**src/rtl/sd_cmd_frame_receiver_if.sv**
```systemverilog
// rtl/sd_cmd_frame_receiver_if.sv - CMD line input and decoded-frame output bundle
interface sd_cmd_frame_receiver_if;
    logic        iEnable;
    logic        iCmd;
    logic [5:0]  oIndex;
    logic [31:0] oArgument;
    logic        oValid;
    logic        oFrameError;
    logic        oCrcError;
    logic        oBusy;

    modport master (
        output iEnable, iCmd,
        input  oIndex, oArgument, oValid, oFrameError, oCrcError, oBusy
    );

    modport slave (
        input  iEnable, iCmd,
        output oIndex, oArgument, oValid, oFrameError, oCrcError, oBusy
    );
endinterface

```
**src/rtl/sd_cmd_frame_receiver.sv**
```systemverilog
// rtl/sd_cmd_frame_receiver.sv - SD CMD 48-bit frame receiver; CRC7 check enabled by SD_CMD_RX_CRC_EN
module sd_cmd_frame_receiver #(
    parameter logic EXPECT_DIR = 1'b1
) (
    input  logic iClock_SD,
    input  logic iReset,
    sd_cmd_frame_receiver_if.slave bus
);
    typedef enum logic [1:0] {ST_IDLE, ST_RECV, ST_CHECK} state_t;

    state_t      state_q, state_d;
    logic [5:0]  cnt_q, cnt_d;
    logic [46:0] shift_q, shift_d;
    logic [5:0]  idx_q, idx_d;
    logic [31:0] arg_q, arg_d;
    logic        valid_q, valid_d;
    logic        ferr_q, ferr_d;
    logic        frame_bad;

`ifdef SD_CMD_RX_CRC_EN
    logic [6:0]  crc_q, crc_d;
    logic [6:0]  crc_next;
    logic        crc_fb;
    logic        cerr_q, cerr_d;

    // Start bit is 0 and init is 0, so feeding only bits 46..8 gives the same CRC.
    assign crc_fb   = crc_q[6] ^ bus.iCmd;
    assign crc_next = {crc_q[5:3], crc_q[2] ^ crc_fb, crc_q[1:0], crc_fb};
`endif

    // shift_q holds frame bits 46..0 once the end bit is in.
    assign frame_bad = (shift_q[46] != EXPECT_DIR) || !shift_q[0];

    always_comb begin
        state_d = state_q;
        cnt_d   = cnt_q;
        shift_d = shift_q;
        idx_d   = idx_q;
        arg_d   = arg_q;
        valid_d = 1'b0;
        ferr_d  = 1'b0;
`ifdef SD_CMD_RX_CRC_EN
        crc_d   = crc_q;
        cerr_d  = 1'b0;
`endif
        case (state_q)
            ST_IDLE: begin
                if (bus.iEnable && !bus.iCmd) begin
                    state_d = ST_RECV;
                    cnt_d   = 6'd1;
`ifdef SD_CMD_RX_CRC_EN
                    crc_d   = 7'h00;
`endif
                end
            end
            ST_RECV: begin
                if (!bus.iEnable) begin
                    state_d = ST_IDLE;
                end else begin
                    shift_d = {shift_q[45:0], bus.iCmd};
                    cnt_d   = cnt_q + 6'd1;
`ifdef SD_CMD_RX_CRC_EN
                    if (cnt_q <= 6'd39) begin
                        crc_d = crc_next;
                    end
`endif
                    if (cnt_q == 6'd47) begin
                        state_d = ST_CHECK;
                    end
                end
            end
            ST_CHECK: begin
                if (!bus.iEnable) begin
                    state_d = ST_IDLE;
                end else begin
                    if (frame_bad) begin
                        ferr_d = 1'b1;
`ifdef SD_CMD_RX_CRC_EN
                    end else if (crc_q != shift_q[7:1]) begin
                        cerr_d = 1'b1;
`endif
                    end else begin
                        valid_d = 1'b1;
                        idx_d   = shift_q[45:40];
                        arg_d   = shift_q[39:8];
                    end
                    // A low sample here is already the next frame's start bit.
                    if (!bus.iCmd) begin
                        state_d = ST_RECV;
                        cnt_d   = 6'd1;
`ifdef SD_CMD_RX_CRC_EN
                        crc_d   = 7'h00;
`endif
                    end else begin
                        state_d = ST_IDLE;
                    end
                end
            end
            default: state_d = ST_IDLE;
        endcase
    end

    always_ff @(posedge iClock_SD or negedge iReset) begin
        if (!iReset) begin
            state_q <= ST_IDLE;
            cnt_q   <= 6'd0;
            shift_q <= 47'd0;
            idx_q   <= 6'd0;
            arg_q   <= 32'd0;
            valid_q <= 1'b0;
            ferr_q  <= 1'b0;
        end else begin
            state_q <= state_d;
            cnt_q   <= cnt_d;
            shift_q <= shift_d;
            idx_q   <= idx_d;
            arg_q   <= arg_d;
            valid_q <= valid_d;
            ferr_q  <= ferr_d;
        end
    end

`ifdef SD_CMD_RX_CRC_EN
    always_ff @(posedge iClock_SD or negedge iReset) begin
        if (!iReset) begin
            crc_q  <= 7'h00;
            cerr_q <= 1'b0;
        end else begin
            crc_q  <= crc_d;
            cerr_q <= cerr_d;
        end
    end

    assign bus.oCrcError = cerr_q;
`else
    assign bus.oCrcError = 1'b0;
`endif

    assign bus.oIndex      = idx_q;
    assign bus.oArgument   = arg_q;
    assign bus.oValid      = valid_q;
    assign bus.oFrameError = ferr_q;
    assign bus.oBusy       = (state_q != ST_IDLE);
endmodule
```
**src/flat_wrapper.sv**
```systemverilog
// flat-port wrapper written by rule: the top's interface ports become plain ports
module sd_cmd_frame_receiver_flat 
#(
    parameter logic EXPECT_DIR = 1'b1
)
  (iClock_SD, iReset, bus_iEnable, bus_iCmd, bus_oIndex, bus_oArgument, bus_oValid, bus_oFrameError, bus_oCrcError, bus_oBusy);
  sd_cmd_frame_receiver_if bus_i ();
  input  logic iClock_SD;
  input  logic iReset;
  input wire logic [$bits(bus_i.iEnable)-1:0] bus_iEnable;
  input wire logic [$bits(bus_i.iCmd)-1:0] bus_iCmd;
  output wire logic [$bits(bus_i.oIndex)-1:0] bus_oIndex;
  output wire logic [$bits(bus_i.oArgument)-1:0] bus_oArgument;
  output wire logic [$bits(bus_i.oValid)-1:0] bus_oValid;
  output wire logic [$bits(bus_i.oFrameError)-1:0] bus_oFrameError;
  output wire logic [$bits(bus_i.oCrcError)-1:0] bus_oCrcError;
  output wire logic [$bits(bus_i.oBusy)-1:0] bus_oBusy;
  assign bus_i.iEnable = bus_iEnable;
  assign bus_i.iCmd = bus_iCmd;
  assign bus_oIndex = bus_i.oIndex;
  assign bus_oArgument = bus_i.oArgument;
  assign bus_oValid = bus_i.oValid;
  assign bus_oFrameError = bus_i.oFrameError;
  assign bus_oCrcError = bus_i.oCrcError;
  assign bus_oBusy = bus_i.oBusy;
  sd_cmd_frame_receiver #(.EXPECT_DIR(EXPECT_DIR)) u_core (.iClock_SD(iClock_SD), .iReset(iReset), .bus(bus_i));
endmodule
```
**config.mk**
```make
export PLATFORM = asap7
export DESIGN_NAME = sd_cmd_frame_receiver_flat
export DESIGN_NICKNAME = d
export VERILOG_FILES = /design/src/rtl/sd_cmd_frame_receiver_if.sv /design/src/rtl/sd_cmd_frame_receiver.sv /design/src/flat_wrapper.sv
export SDC_FILE = /design/constraint.sdc
export NUM_CORES = 1
export LEC_CHECK = 0
export BUFFER_PORTS_ARGS = -buffer_cell BUFx2_ASAP7_75t_R
export CAP_MARGIN = 30
export CORE_ASPECT_RATIO = 0.9
export CORE_MARGIN = 1
export CORE_UTILIZATION = 59
export CORNER = BC
export CTS_CLUSTER_DIAMETER = 5
export CTS_CLUSTER_SIZE = 30
export DETAILED_ROUTE_END_ITERATION = 7
export GPL_TIMING_DRIVEN = 1
export PLACE_DENSITY = 0.81
export SYNTH_ARGS = -nofsm -noshare
export SYNTH_HDL_FRONTEND = slang
export SYNTH_SLANG_ARGS = --single-unit
```
**constraint.sdc**
```tcl
# times in ps, capacitances in fF
create_clock -name iClock_SD -period 200 [get_ports iClock_SD]
set_input_delay 10 -clock iClock_SD [delete_from_list [all_inputs] [get_ports iClock_SD]]
set_output_delay 10 -clock iClock_SD [all_outputs]
set_load 1 [all_outputs]
```
==> metrics.md, run 1 <==
| Metric | Value |
|---|---|
| Post-route clock period utilization | `96.2%` |
| Top cells by count, synth | `DFFASRHQNx1 (95), AND2x2 (46), AOI21x1 (46)` |
| Clk buf depth | `2` |
| Critical Path Sink Type | `flip-flop` |
| First-pass iteration count of the detailed router | `4` |
| Most frequent cell after synthesis | `DFFASRHQNx1` |
| GRT overflow | `0` |
| Largest net degree at the start of global routing | `48` |
| Seq cells post-synth | `95` |
| Critical path class | `flip-flop to flip-flop` |
| Compound-gate portion of the synthesized area | `17.0%` |
| Adder-Cell Fraction of Synth Area | `0%` |
| Fmax | `5200 MHz` |
| DRC errors left | `0` |
| Fin. Hold Viols | `0` |
| Worst Path Arrival | `227 ps` |
| Post-Syn Instances | `363` |
| DRT iter0 DRCs | `118` |
| Req. time, crit path | `234 ps` |
| Share of cells above drive strength 1 | `33.5%` |
| Prevailing post-synth register cell | `DFFASRHQNx1` |
| Total CTS buffers | `9` |
| Final layout net count | `513` |
| Worst Max-Slew Pin Slew | `91.5 ps` |
| Total negative setup slack | `0 ps` |
| WL final | `885 microns` |
| Crit path launch type | `flip-flop` |
| CTS tree | `built` |
| Async SR Flop Fraction | `100%` |
| Worst-path fanout max | `47` |
| Clk root buf | `BUFx2` |
| Vias | `3,546` |
| Hold Path Origin | `bus_iCmd` |
| Worst setup margin | `7.57 ps` |
| Chip height | `11.6 microns` |
| Core area | `100 sq um` |
| IO Port Bufs | `44` |
| GR Util All Layers | `7.73%` |
| Yosys top cell by area | `DFFASRHQNx1` |
| Vias in the first global route | `3,296` |
| Placed Instance Area | `68.4 sq um` |
| Clock transition at the registers of the reported paths | `32 ps` |
| Pre-CTS WS | `19.9 ps` |
| Top cells by area, synth | `DFFASRHQNx1 (60%), AOI21x1 (8.9%), AND2x2 (6.7%)` |
| Leakage power | `34.7 nW` |
| Avg WL per Cell | `1.52 microns` |
| Clock skew | `4.39 ps` |
| Xor/xnor share of the synthesized area | `0.535%` |
| Final Instance Area | `70.5 sq um` |
| CP Launch Point | `u_core.shift_q[0]$_DFFE_PN0P_` |
| Post-layout minimum cycle time | `192 ps` |
| Post-route insts no fill | `584` |
| Post-DP HPWL | `622 microns` |
| First-pass GRT wire length | `1510 microns` |
| Setup Fix Bufs, Post-CTS | `0` |
| R2r startpoint | `u_core.shift_q[0]$_DFFE_PN0P_` |
| Global placement routability congestion | `0.520` |
| Average vias per placed instance | `6.07` |
| Synth cell types | `28` |
| VDD IR max | `6.48 mV` |
| Relative slew slack | `71.4%` |
| Starting Density | `60.0%` |
| Status | `finished clean` |
| Synthesized area | `60.0 sq um` |
| Placed cell count | `559` |
| Antenna Nets Post-Route | `0` |
| IO Pins | `46` |
| PwrDens | `17,400 nW/um^2` |
| HP Class | `input pin to flip-flop` |
| Post-synth top area share | `60.1%` |
| H-tree levels | `3` |
| # Max-Cap Violations | `0` |
| Synth Warn # | `1` |
| Die area | `146 sq um` |
| Max-slew violations | `0` |
| Worst-Skew Late Latency | `48 ps` |
| Layout area overhead | `17.6%` |
| Final setup viols | `0` |
| Syn avg cell area | `0.165 sq um` |
| Largest family of logic cells by synthesized area | `compound AO/OA/AOI/OAI gates` |
| Die Wd | `12.6 microns` |
| # clock sinks | `95` |
| Cell Rows | `35` |
| # diodes | `0` |
| Unrepaired setup endpoints after global routing | `no` |
| Sequential share of the synthesized area | `60.1%` |
| Simple-gate area share of the yosys netlist | `15.4%` |
-- cell type report --
| class | instances | area [sq um] |
|---|---|---|
| well taps | 70 | 2.04 |
| multi-input cells | 198 | 19.8 |
| clock inverters | 2 | 0.160 |
| fillers | 492 | 29.5 |
| flip-flops and latches | 95 | 36.0 |
| inverters | 46 | 2.04 |
| repair buffers | 63 | 4.97 |
| clock buffers | 14 | 1.28 |
| tie cells | 96 | 4.20 |
-- layer usage --
layer  vias to the layer above  routed length [microns]  GRT usage, %
M7                           -                        0             0
M6                           0                        0             0
M5                           0                       23          2.22
M4                          34                       74          1.85
M3                         176                      458          16.0
M2                        2006                      328          17.8
M1                        1330                        -             -
-- critical path, cell delays in order (launching register included) --
cell,delay (ps)
DFFASRHQNx1,55
NOR2x1,17
AND4x2,31
BUFx6f,23
OA21x2,28
-- registers in the layout (all words and copies together) (netlist names) --
name / flops
u_core.cnt_q: 6
u_core.bus.oArgument: 32
u_core.bus.oFrameError: 1
u_core.shift_q: 47
u_core.state_q: 2
u_core.bus.oValid: 1
u_core.bus.oIndex: 6
-- through the flow --
stage | power [mW] | utilization (%) | hold WS [ps]
CTS | 1.23 | 70.4 | 1.33
global placement | 0.864 | 68.4 | 22.0
floorplan | 0.823 | - | -6.90
finish | 1.23 | 70.5 | 3.82
global route | 1.26 | 70.5 | 0.675
detailed placement | 0.870 | 68.4 | 21.7
-- power breakdown --
group	total [mW]	internal, mW	switching [mW]	leakage (nW)
clock network	0.372	0.142	0.230	1.02
registers	0.679	0.635	0.0435	11.3
logic	0.178	0.0763	0.102	22.4
-- final timing paths --
kind / end / slack [ps] / cells past startpoint
worst min register to register: u_core.shift_q[4]$_DFFE_PN0P_ / 40 / 1
min in group asynchronous: u_core.bus.oArgument[4]$_DFFE_PN0P_ / 8 / 5
max in group asynchronous: u_core.bus.oArgument[23]$_DFFE_PN0P_ / 160 / 5
worst min-delay path: u_core.cnt_q[4]$_DFFE_PN0P_ / 4 / 4
worst max register to register: u_core.bus.oArgument[12]$_DFFE_PN0P_ / 8 / 4
worst max-delay path: u_core.bus.oArgument[12]$_DFFE_PN0P_ / 8 / 4
-- cell usage in the layout, fill, tap and decap left out, drive strengths merged, types with 2 or more instances in the layout --
cell,n
BUF,77
OA21,38
TIEHI,95
INV,48
OR5,2
AO21,4
AOI21,46
OAI21,3
NOR2,4
AND2,47
NAND2,40
AND3,4
OR3,2
DFFASRHQN,95
-- what timing repair did --
item / in CTS / in global routing
hold buffers: 8 / 1
endpoints found under the hold margin: 29 / 1
endpoints found under the setup margin: 0 / 0
resized for setup: 0 / 0
-- kinds of logic after synthesis --
logic type                Yosys count
AOI/OAI and AO/OA                  93
other                               2
and+or+nand+nor                   103
DFF                                95
xor gates and xnor gates            2
buffers and inverters              68
(Power assumes the default switching activity.)
==> inputs of run 2 (changes only) <==
--- a/config.mk
+++ b/config.mk
@@ -15,7 +15,7 @@
 export CTS_CLUSTER_SIZE = 30
 export DETAILED_ROUTE_END_ITERATION = 7
 export GPL_TIMING_DRIVEN = 1
-export PLACE_DENSITY = 0.81
+export PLACE_DENSITY = 0.8
 export SYNTH_ARGS = -nofsm -noshare
 export SYNTH_HDL_FRONTEND = slang
 export SYNTH_SLANG_ARGS = --single-unit
==> metrics.md, run 2 (synthesis results as in run 1) <==
| Metric | Value |
|---|---|
| H-tree levels | `3 (unchanged)` |
| Critical path class | `flip-flop to flip-flop` |
| Worst Max-Slew Pin Slew | `106 ps (+14.7 ps)` |
| Post-DP HPWL | `589 microns (-5.4%)` |
| Max reg flops | `47 (unchanged)` |
| Antenna Nets Post-Route | `0 (unchanged)` |
| Fin Hold WS | `6.30 ps (+2.48 ps)` |
| Clk root buf | `BUFx2` |
| Post-layout minimum cycle time | `196 ps (+3.30 ps)` |
| Chip height | `11.6 microns (unchanged)` |
| Worst-path fanout max | `47 (unchanged)` |
| HP Class | `input pin to asynchronous set/reset pin` |
| Die Wd | `12.6 microns (unchanged)` |
| Global placement routability congestion | `0.508 (-2.4%)` |
| Crit path launch type | `flip-flop` |
| Unrepaired setup endpoints after global routing | `no` |
| Final setup viols | `0 (unchanged)` |
| Worst-Skew Late Latency | `48 ps (about the same)` |
| CTS tree | `built` |
| Int Power | `834 uW (-2.3%)` |
| Relative slew slack | `66.8% (-4.6 points)` |
| First-pass GRT wire length | `1470 microns (-2.6%)` |
| DRT iter0 DRCs | `73 (-38%)` |
| Vias | `3,526 (-0.56%)` |
| Clock transition at the registers of the reported paths | `32 ps (about the same)` |
| Starting Density | `60.0% (unchanged)` |
| Average vias per placed instance | `6.03 (-0.73%)` |
| Core area | `100 sq um (unchanged)` |
| # diodes | `0 (unchanged)` |
| WL final | `845 microns (-4.5%)` |
| Req. time, crit path | `235 ps (about the same)` |
| Fmax | `5110 MHz (-1.7%)` |
| Sequential share of power | `55.8% (+0.6 points)` |
| Status | `finished clean` |
| Worst Path Arrival | `230 ps (+4 ps)` |
| Clk pwr share | `29.3% (-1.0 points)` |
| Leakage power | `35.1 nW (+1.1%)` |
| Fin. Hold Viols | `0 (unchanged)` |
| VDD IR max | `7.25 mV (+12%)` |
| GRT overflow | `0 (unchanged)` |
| Post-route clock period utilization | `97.9% (+1.7 points)` |
| Share of cells above drive strength 1 | `33.6% (+0.13 points)` |
| First-pass iteration count of the detailed router | `3 (-1)` |
| Die area | `146 sq um (unchanged)` |
| Vias in the first global route | `3,315 (+0.58%)` |
| Final layout net count | `515 (+0.39%)` |
| Clk buf depth | `2 (unchanged)` |
| Clock skew | `5.36 ps (+0.969 ps)` |
| Total negative setup slack | `0 ps (unchanged)` |
| Commonest non-fill, non-tap cells in the layout | `DFFASRHQNx1 (95), TIEHIx1 (95), BUFx2 (63), AND2x2 (46), AOI21x1 (46)` |
| Cell Rows | `35 (unchanged)` |
| Largest net degree at the start of global routing | `48 (unchanged)` |
| Routed wl M4 | `64 microns (-14%)` |
| # Max-Cap Violations | `0 (unchanged)` |
| Sw frac | `31.3% (+0.81 points)` |
| Avg WL per Cell | `1.44 microns (-4.7%)` |
| M3 WL | `428 microns (-6.6%)` |
| Layout area overhead | `18.0%` |
| Largest Register | `u_core.shift_q` |
| Comb pwr share | `14.9% (+0.4 points)` |
| Fill cells | `487 (-1.0%)` |
| # clock sinks | `95 (unchanged)` |
| Switching pwr | `381 uW (+1.5%)` |
| Post_cts resized | `0 (unchanged)` |
| DRC errors left | `0 (unchanged)` |
| R2R cell count | `3 (-1)` |
| GR Util All Layers | `7.47% (-0.26 points)` |
| IO Port Bufs | `44 (unchanged)` |
| Wl on M2 | `328 microns (unchanged)` |
| PwrDens | `17,200 nW/um^2 (-1.5%)` |
| Max-slew violations | `0 (unchanged)` |
| Critical Path Sink Type | `flip-flop` |
| IO Pins | `46 (unchanged)` |
| Total CTS buffers | `9 (unchanged)` |
==> run 2: timing repair <==
item / in CTS / in global routing
setup endpoints to repair: 0 / 0
hold buffers: 9 / 1
setup buffers: 0 / 0
hold endpoints to repair: 32 / 1
==> run 2: power by group through the flow <==
stage	Combinational (mW)	Clock, mW	Sequential (mW)
3_3_place_gp	0.173	0	0.695
2_1_floorplan	0.131	0	0.692
5_1_grt	0.192	0.379	0.682
4_1_cts	0.181	0.360	0.678
3_5_place_dp	0.175	0	0.697
6_report	0.181	0.356	0.678
==> run 2: metal layers <==
layer,track usage [%],vias up,share of wire [%]
M1,-,1333,-
M2,17.3,1976,39
M3,15.4,185,51
M4,1.64,32,7.6
M5,2.31,0,2.8
M6,0,0,0
M7,0,-,0
==> run 2: final timing paths <==
path / start / end / slack (ps)
min in group iClock_SD: bus_iEnable / u_core.cnt_q[0]$_DFFE_PN0P_ / 7
max in group asynchronous: iReset / u_core.bus.oArgument[22]$_DFFE_PN0P_ / 156
hold / removal: iReset / u_core.bus.oArgument[4]$_DFFE_PN0P_ / 6
hold reg to reg: u_core.shift_q[1]$_DFFE_PN0P_ / u_core.shift_q[1]$_DFFE_PN0P_ / 40
setup / recovery: u_core.state_q[0]$_DFFE_PN0P_ / u_core.bus.oArgument[9]$_DFFE_PN0P_ / 4
setup reg to reg: u_core.state_q[0]$_DFFE_PN0P_ / u_core.bus.oArgument[9]$_DFFE_PN0P_ / 4
==> run 2: metrics by stage <==
step / instances / power (mW) / utilization, % / area, sq um / setup slack [ps]
after floorplan: 457 / 0.823 / - / 64.1 / 18.6
after global placement: 560 / 0.868 / 68.6 / 68.7 / 24.3
after detailed placement: 560 / 0.871 / 68.6 / 68.7 / 22.1
after CTS: 584 / 1.22 / 70.7 / 70.7 / 18.1
after global routing: 585 / 1.25 / 70.7 / 70.7 / 8.86
final: 585 / 1.22 / 70.7 / 70.7 / 4.27
==> run 2: worst max-delay path: stages, from the launching register on <==
cell         delay (ps)
DFFASRHQNx1          66
AND4x2               37
BUFx6f               20
OA21x2               28
==> run 2: layout make-up <==
type                    instances  area, sq um  share of cell area [%]
repair buffers                 65         5.31                    7.50
well taps                      70         2.04                    2.89
tie cells                      96         4.20                    5.94
flip-flops and latches         95         36.0                    50.9
multi-input cells             198         19.8                    28.0
inverters                      46         2.04                    2.89
clock inverters                 4        0.350                   0.495
clock buffers                  11         1.01                    1.42
==> inputs of run 3 (changes only) <==
--- a/config.mk
+++ b/config.mk
@@ -7,7 +7,7 @@
 export LEC_CHECK = 0
 export BUFFER_PORTS_ARGS = -buffer_cell BUFx2_ASAP7_75t_R
 export CAP_MARGIN = 30
-export CORE_ASPECT_RATIO = 0.9
+export CORE_ASPECT_RATIO = 0.75
 export CORE_MARGIN = 1
 export CORE_UTILIZATION = 59
 export CORNER = BC
==> metrics.md, run 3 (synthesis results as in run 1) <==
| Metric | Value |
|---|---|
| Antenna Nets Post-Route | `0 (unchanged)` |
| Global placement routability congestion | `0.585 (+15%)` |
| # Max-Cap Violations | `0 (unchanged)` |
| Clock skew | `2.97 ps (-2.39 ps)` |
| Int Power | `943 uW (+13%)` |
| Worst Path Arrival | `219 ps (-12 ps)` |
| Share of cells above drive strength 1 | `33.8% (+0.26 points)` |
| First-pass GRT wire length | `1460 microns (-1.1%)` |
| Crit path launch type | `flip-flop` |
| H-tree levels | `3 (unchanged)` |
| DRC errors left | `0 (unchanged)` |
| IO Port Bufs | `44 (unchanged)` |
| First-pass iteration count of the detailed router | `2 (-1)` |
| Fmax | `5460 MHz (+6.8%)` |
| DRT iter0 DRCs | `125 (+71%)` |
| Sequential share of power | `51.1% (-4.7 points)` |
| Post-DP HPWL | `616 microns (+4.7%)` |
| Cell Rows | `32 (-8.6%)` |
| PwrDens | `18,600 nW/um^2 (+8.4%)` |
| Fin. Hold Viols | `1 (+1)` |
| GRT overflow | `0 (unchanged)` |
| Max-slew violations | `0 (unchanged)` |
| Fin Hold WS | `-0.0515 ps (-6.35 ps)` |
| Final layout net count | `516 (+0.19%)` |
| Worst Max-Slew Pin Slew | `110 ps (+4.26 ps)` |
| WL final | `873 microns (+3.3%)` |
| Unrepaired setup endpoints after global routing | `no` |
| Status | `finished, violations left` |
| Vias | `3,543 (+0.48%)` |
| Leakage power | `35.9 nW (+2.1%)` |
| # diodes | `0 (unchanged)` |
| Worst-path fanout max | `4 (-91%)` |
| Core area | `100 sq um (+0.29%)` |
| Starting Density | `59.8% (-0.17 points)` |
| Die area | `146 sq um (+0.25%)` |
| Fill cells | `502 (+3.1%)` |
| Post-route insts no fill | `581 (-0.68%)` |
| Placed cell count | `557 (-0.54%)` |
| Clock transition at the registers of the reported paths | `20 ps (-12 ps)` |
| VDD IR max | `4.93 mV (-32%)` |
| Layout area overhead | `18.8%` |
| Critical Path Sink Type | `flip-flop` |
| Post_cts resized | `0 (unchanged)` |
| Register area | `36.0 sq um (unchanged)` |
| Switching pwr | `384 uW (+0.75%)` |
| GR Util All Layers | `7.86% (+0.39 points)` |
| Largest net degree at the start of global routing | `41 (-15%)` |
| Clk buf depth | `2 (unchanged)` |
| Total CTS buffers | `9 (unchanged)` |
| Total negative setup slack | `0 ps (unchanged)` |
| Final setup viols | `0 (unchanged)` |
| Comb pwr share | `13.6% (-1.3 points)` |
| Avg WL per Cell | `1.50 microns (+4.0%)` |
| # clock sinks | `95 (unchanged)` |
| Chip height | `10.7 microns (-7.2%)` |
| Average vias per placed instance | `6.10 (+1.2%)` |
| Req. time, crit path | `236 ps (about the same)` |
| Sw frac | `28.9% (-2.4 points)` |
| Multi-input gate area | `19.8 sq um (unchanged)` |
| HP Class | `input pin to asynchronous set/reset pin` |
| Clk root buf | `BUFx4` |
| Relative slew slack | `65.5% (-1.3 points)` |
| Post-route clock period utilization | `91.6% (-6.3 points)` |
| Post-layout minimum cycle time | `183 ps (-12.5 ps)` |
| Clk pwr share | `35.3% (+6.0 points)` |
| Critical path class | `flip-flop to flip-flop` |
| Max reg flops | `47 (unchanged)` |
| Die Wd | `13.6 microns (+8.0%)` |
| R2R cell count | `4 (+1)` |
| Worst-Skew Late Latency | `48 ps (about the same)` |
| IO Pins | `46 (unchanged)` |
| Commonest non-fill, non-tap cells in the layout | `DFFASRHQNx1 (95), TIEHIx1 (95), BUFx2 (52), AND2x2 (46), AOI21x1 (46)` |
| Largest Register | `u_core.shift_q` |
| CTS tree | `built` |
| Failing checks | `negative hold slack` |
| Vias in the first global route | `3,329 (+0.42%)` |
[run 3: cell count changes in the layout (fill, tap and decap cells not counted), sizes merged]
cell / delta
BUF: +3
INV: -1
[run 3: area by class of cell]
type,count,share of cell area (%)
clock buffers,13,2.43
clock inverters,3,0.368
inverters,46,2.86
multi-input cells,198,27.8
flip-flops and latches,95,50.5
well taps,64,2.62
tie cells,96,5.89
repair buffers,66,7.53
[run 3: worst max-delay path: stages (launching register included)]
cell and delay (ps):
DFFASRHQNx1 52, OR4x1 38, OR5x1 39, XOR2x2 27
AND2x4 13
[run 3: worst paths after layout]
| kind | from | end | slack [ps] |
|---|---|---|---|
| min in group iClock_SD | bus_iCmd | u_core.cnt_q[0]$_DFFE_PN0P_ | 4 |
| max in group asynchronous | iReset | u_core.bus.oArgument[25]$_DFFE_PN0P_ | 156 |
| hold reg to reg | u_core.shift_q[6]$_DFFE_PN0P_ | u_core.shift_q[6]$_DFFE_PN0P_ | 39 |
| setup reg to reg | u_core.cnt_q[2]$_DFFE_PN0P_ | u_core.cnt_q[5]$_DFFE_PN0P_ | 17 |
| hold / removal | iReset | u_core.bus.oArgument[24]$_DFFE_PN0P_ | -0.05 |
| setup / recovery | u_core.cnt_q[2]$_DFFE_PN0P_ | u_core.cnt_q[5]$_DFFE_PN0P_ | 17 |
[run 3: power groups by stage]
stage | registers (mW) | logic [mW] | clock network (mW)
floorplan | 0.692 | 0.131 | 0
global placement | 0.694 | 0.173 | 0
detailed placement | 0.695 | 0.176 | 0
CTS | 0.678 | 0.181 | 0.472
global route | 0.680 | 0.191 | 0.490
finish | 0.677 | 0.181 | 0.469
[run 3: routing by layer]
| layer | routed length [microns] | part of all wire (%) | track usage, % | up-vias |
|---|---|---|---|---|
| M7 | 0 | 0 | 0 | - |
| M6 | 0 | 0 | 0 | 0 |
| M5 | 30 | 3.4 | 2.60 | 0 |
| M4 | 83 | 9.5 | 3.50 | 31 |
| M3 | 429 | 49 | 15.3 | 148 |
| M2 | 330 | 38 | 17.6 | 2028 |
| M1 | - | - | - | 1336 |
[run 3: per-stage QoR]
stage	instance area (sq um)	total power [mW]	setup WS, ps	hold slack, ps	utilization [%]
global route	71.3	1.36	14.9	1.10	71.0
CTS	71.3	1.33	18.7	0.618	71.0
detailed placement	68.7	0.871	21.7	28.9	68.5
floorplan	64.1	0.823	18.6	-6.90	-
finish	71.3	1.33	16.8	-0.0515	71.0
global placement	68.7	0.867	24.1	28.5	68.5
[run 3: repair_timing]
action,CTS,global route
setup endpoints to repair,0,0
endpoints found under the hold margin,37,0
setup buffers,0,0
hold buffers,8,0
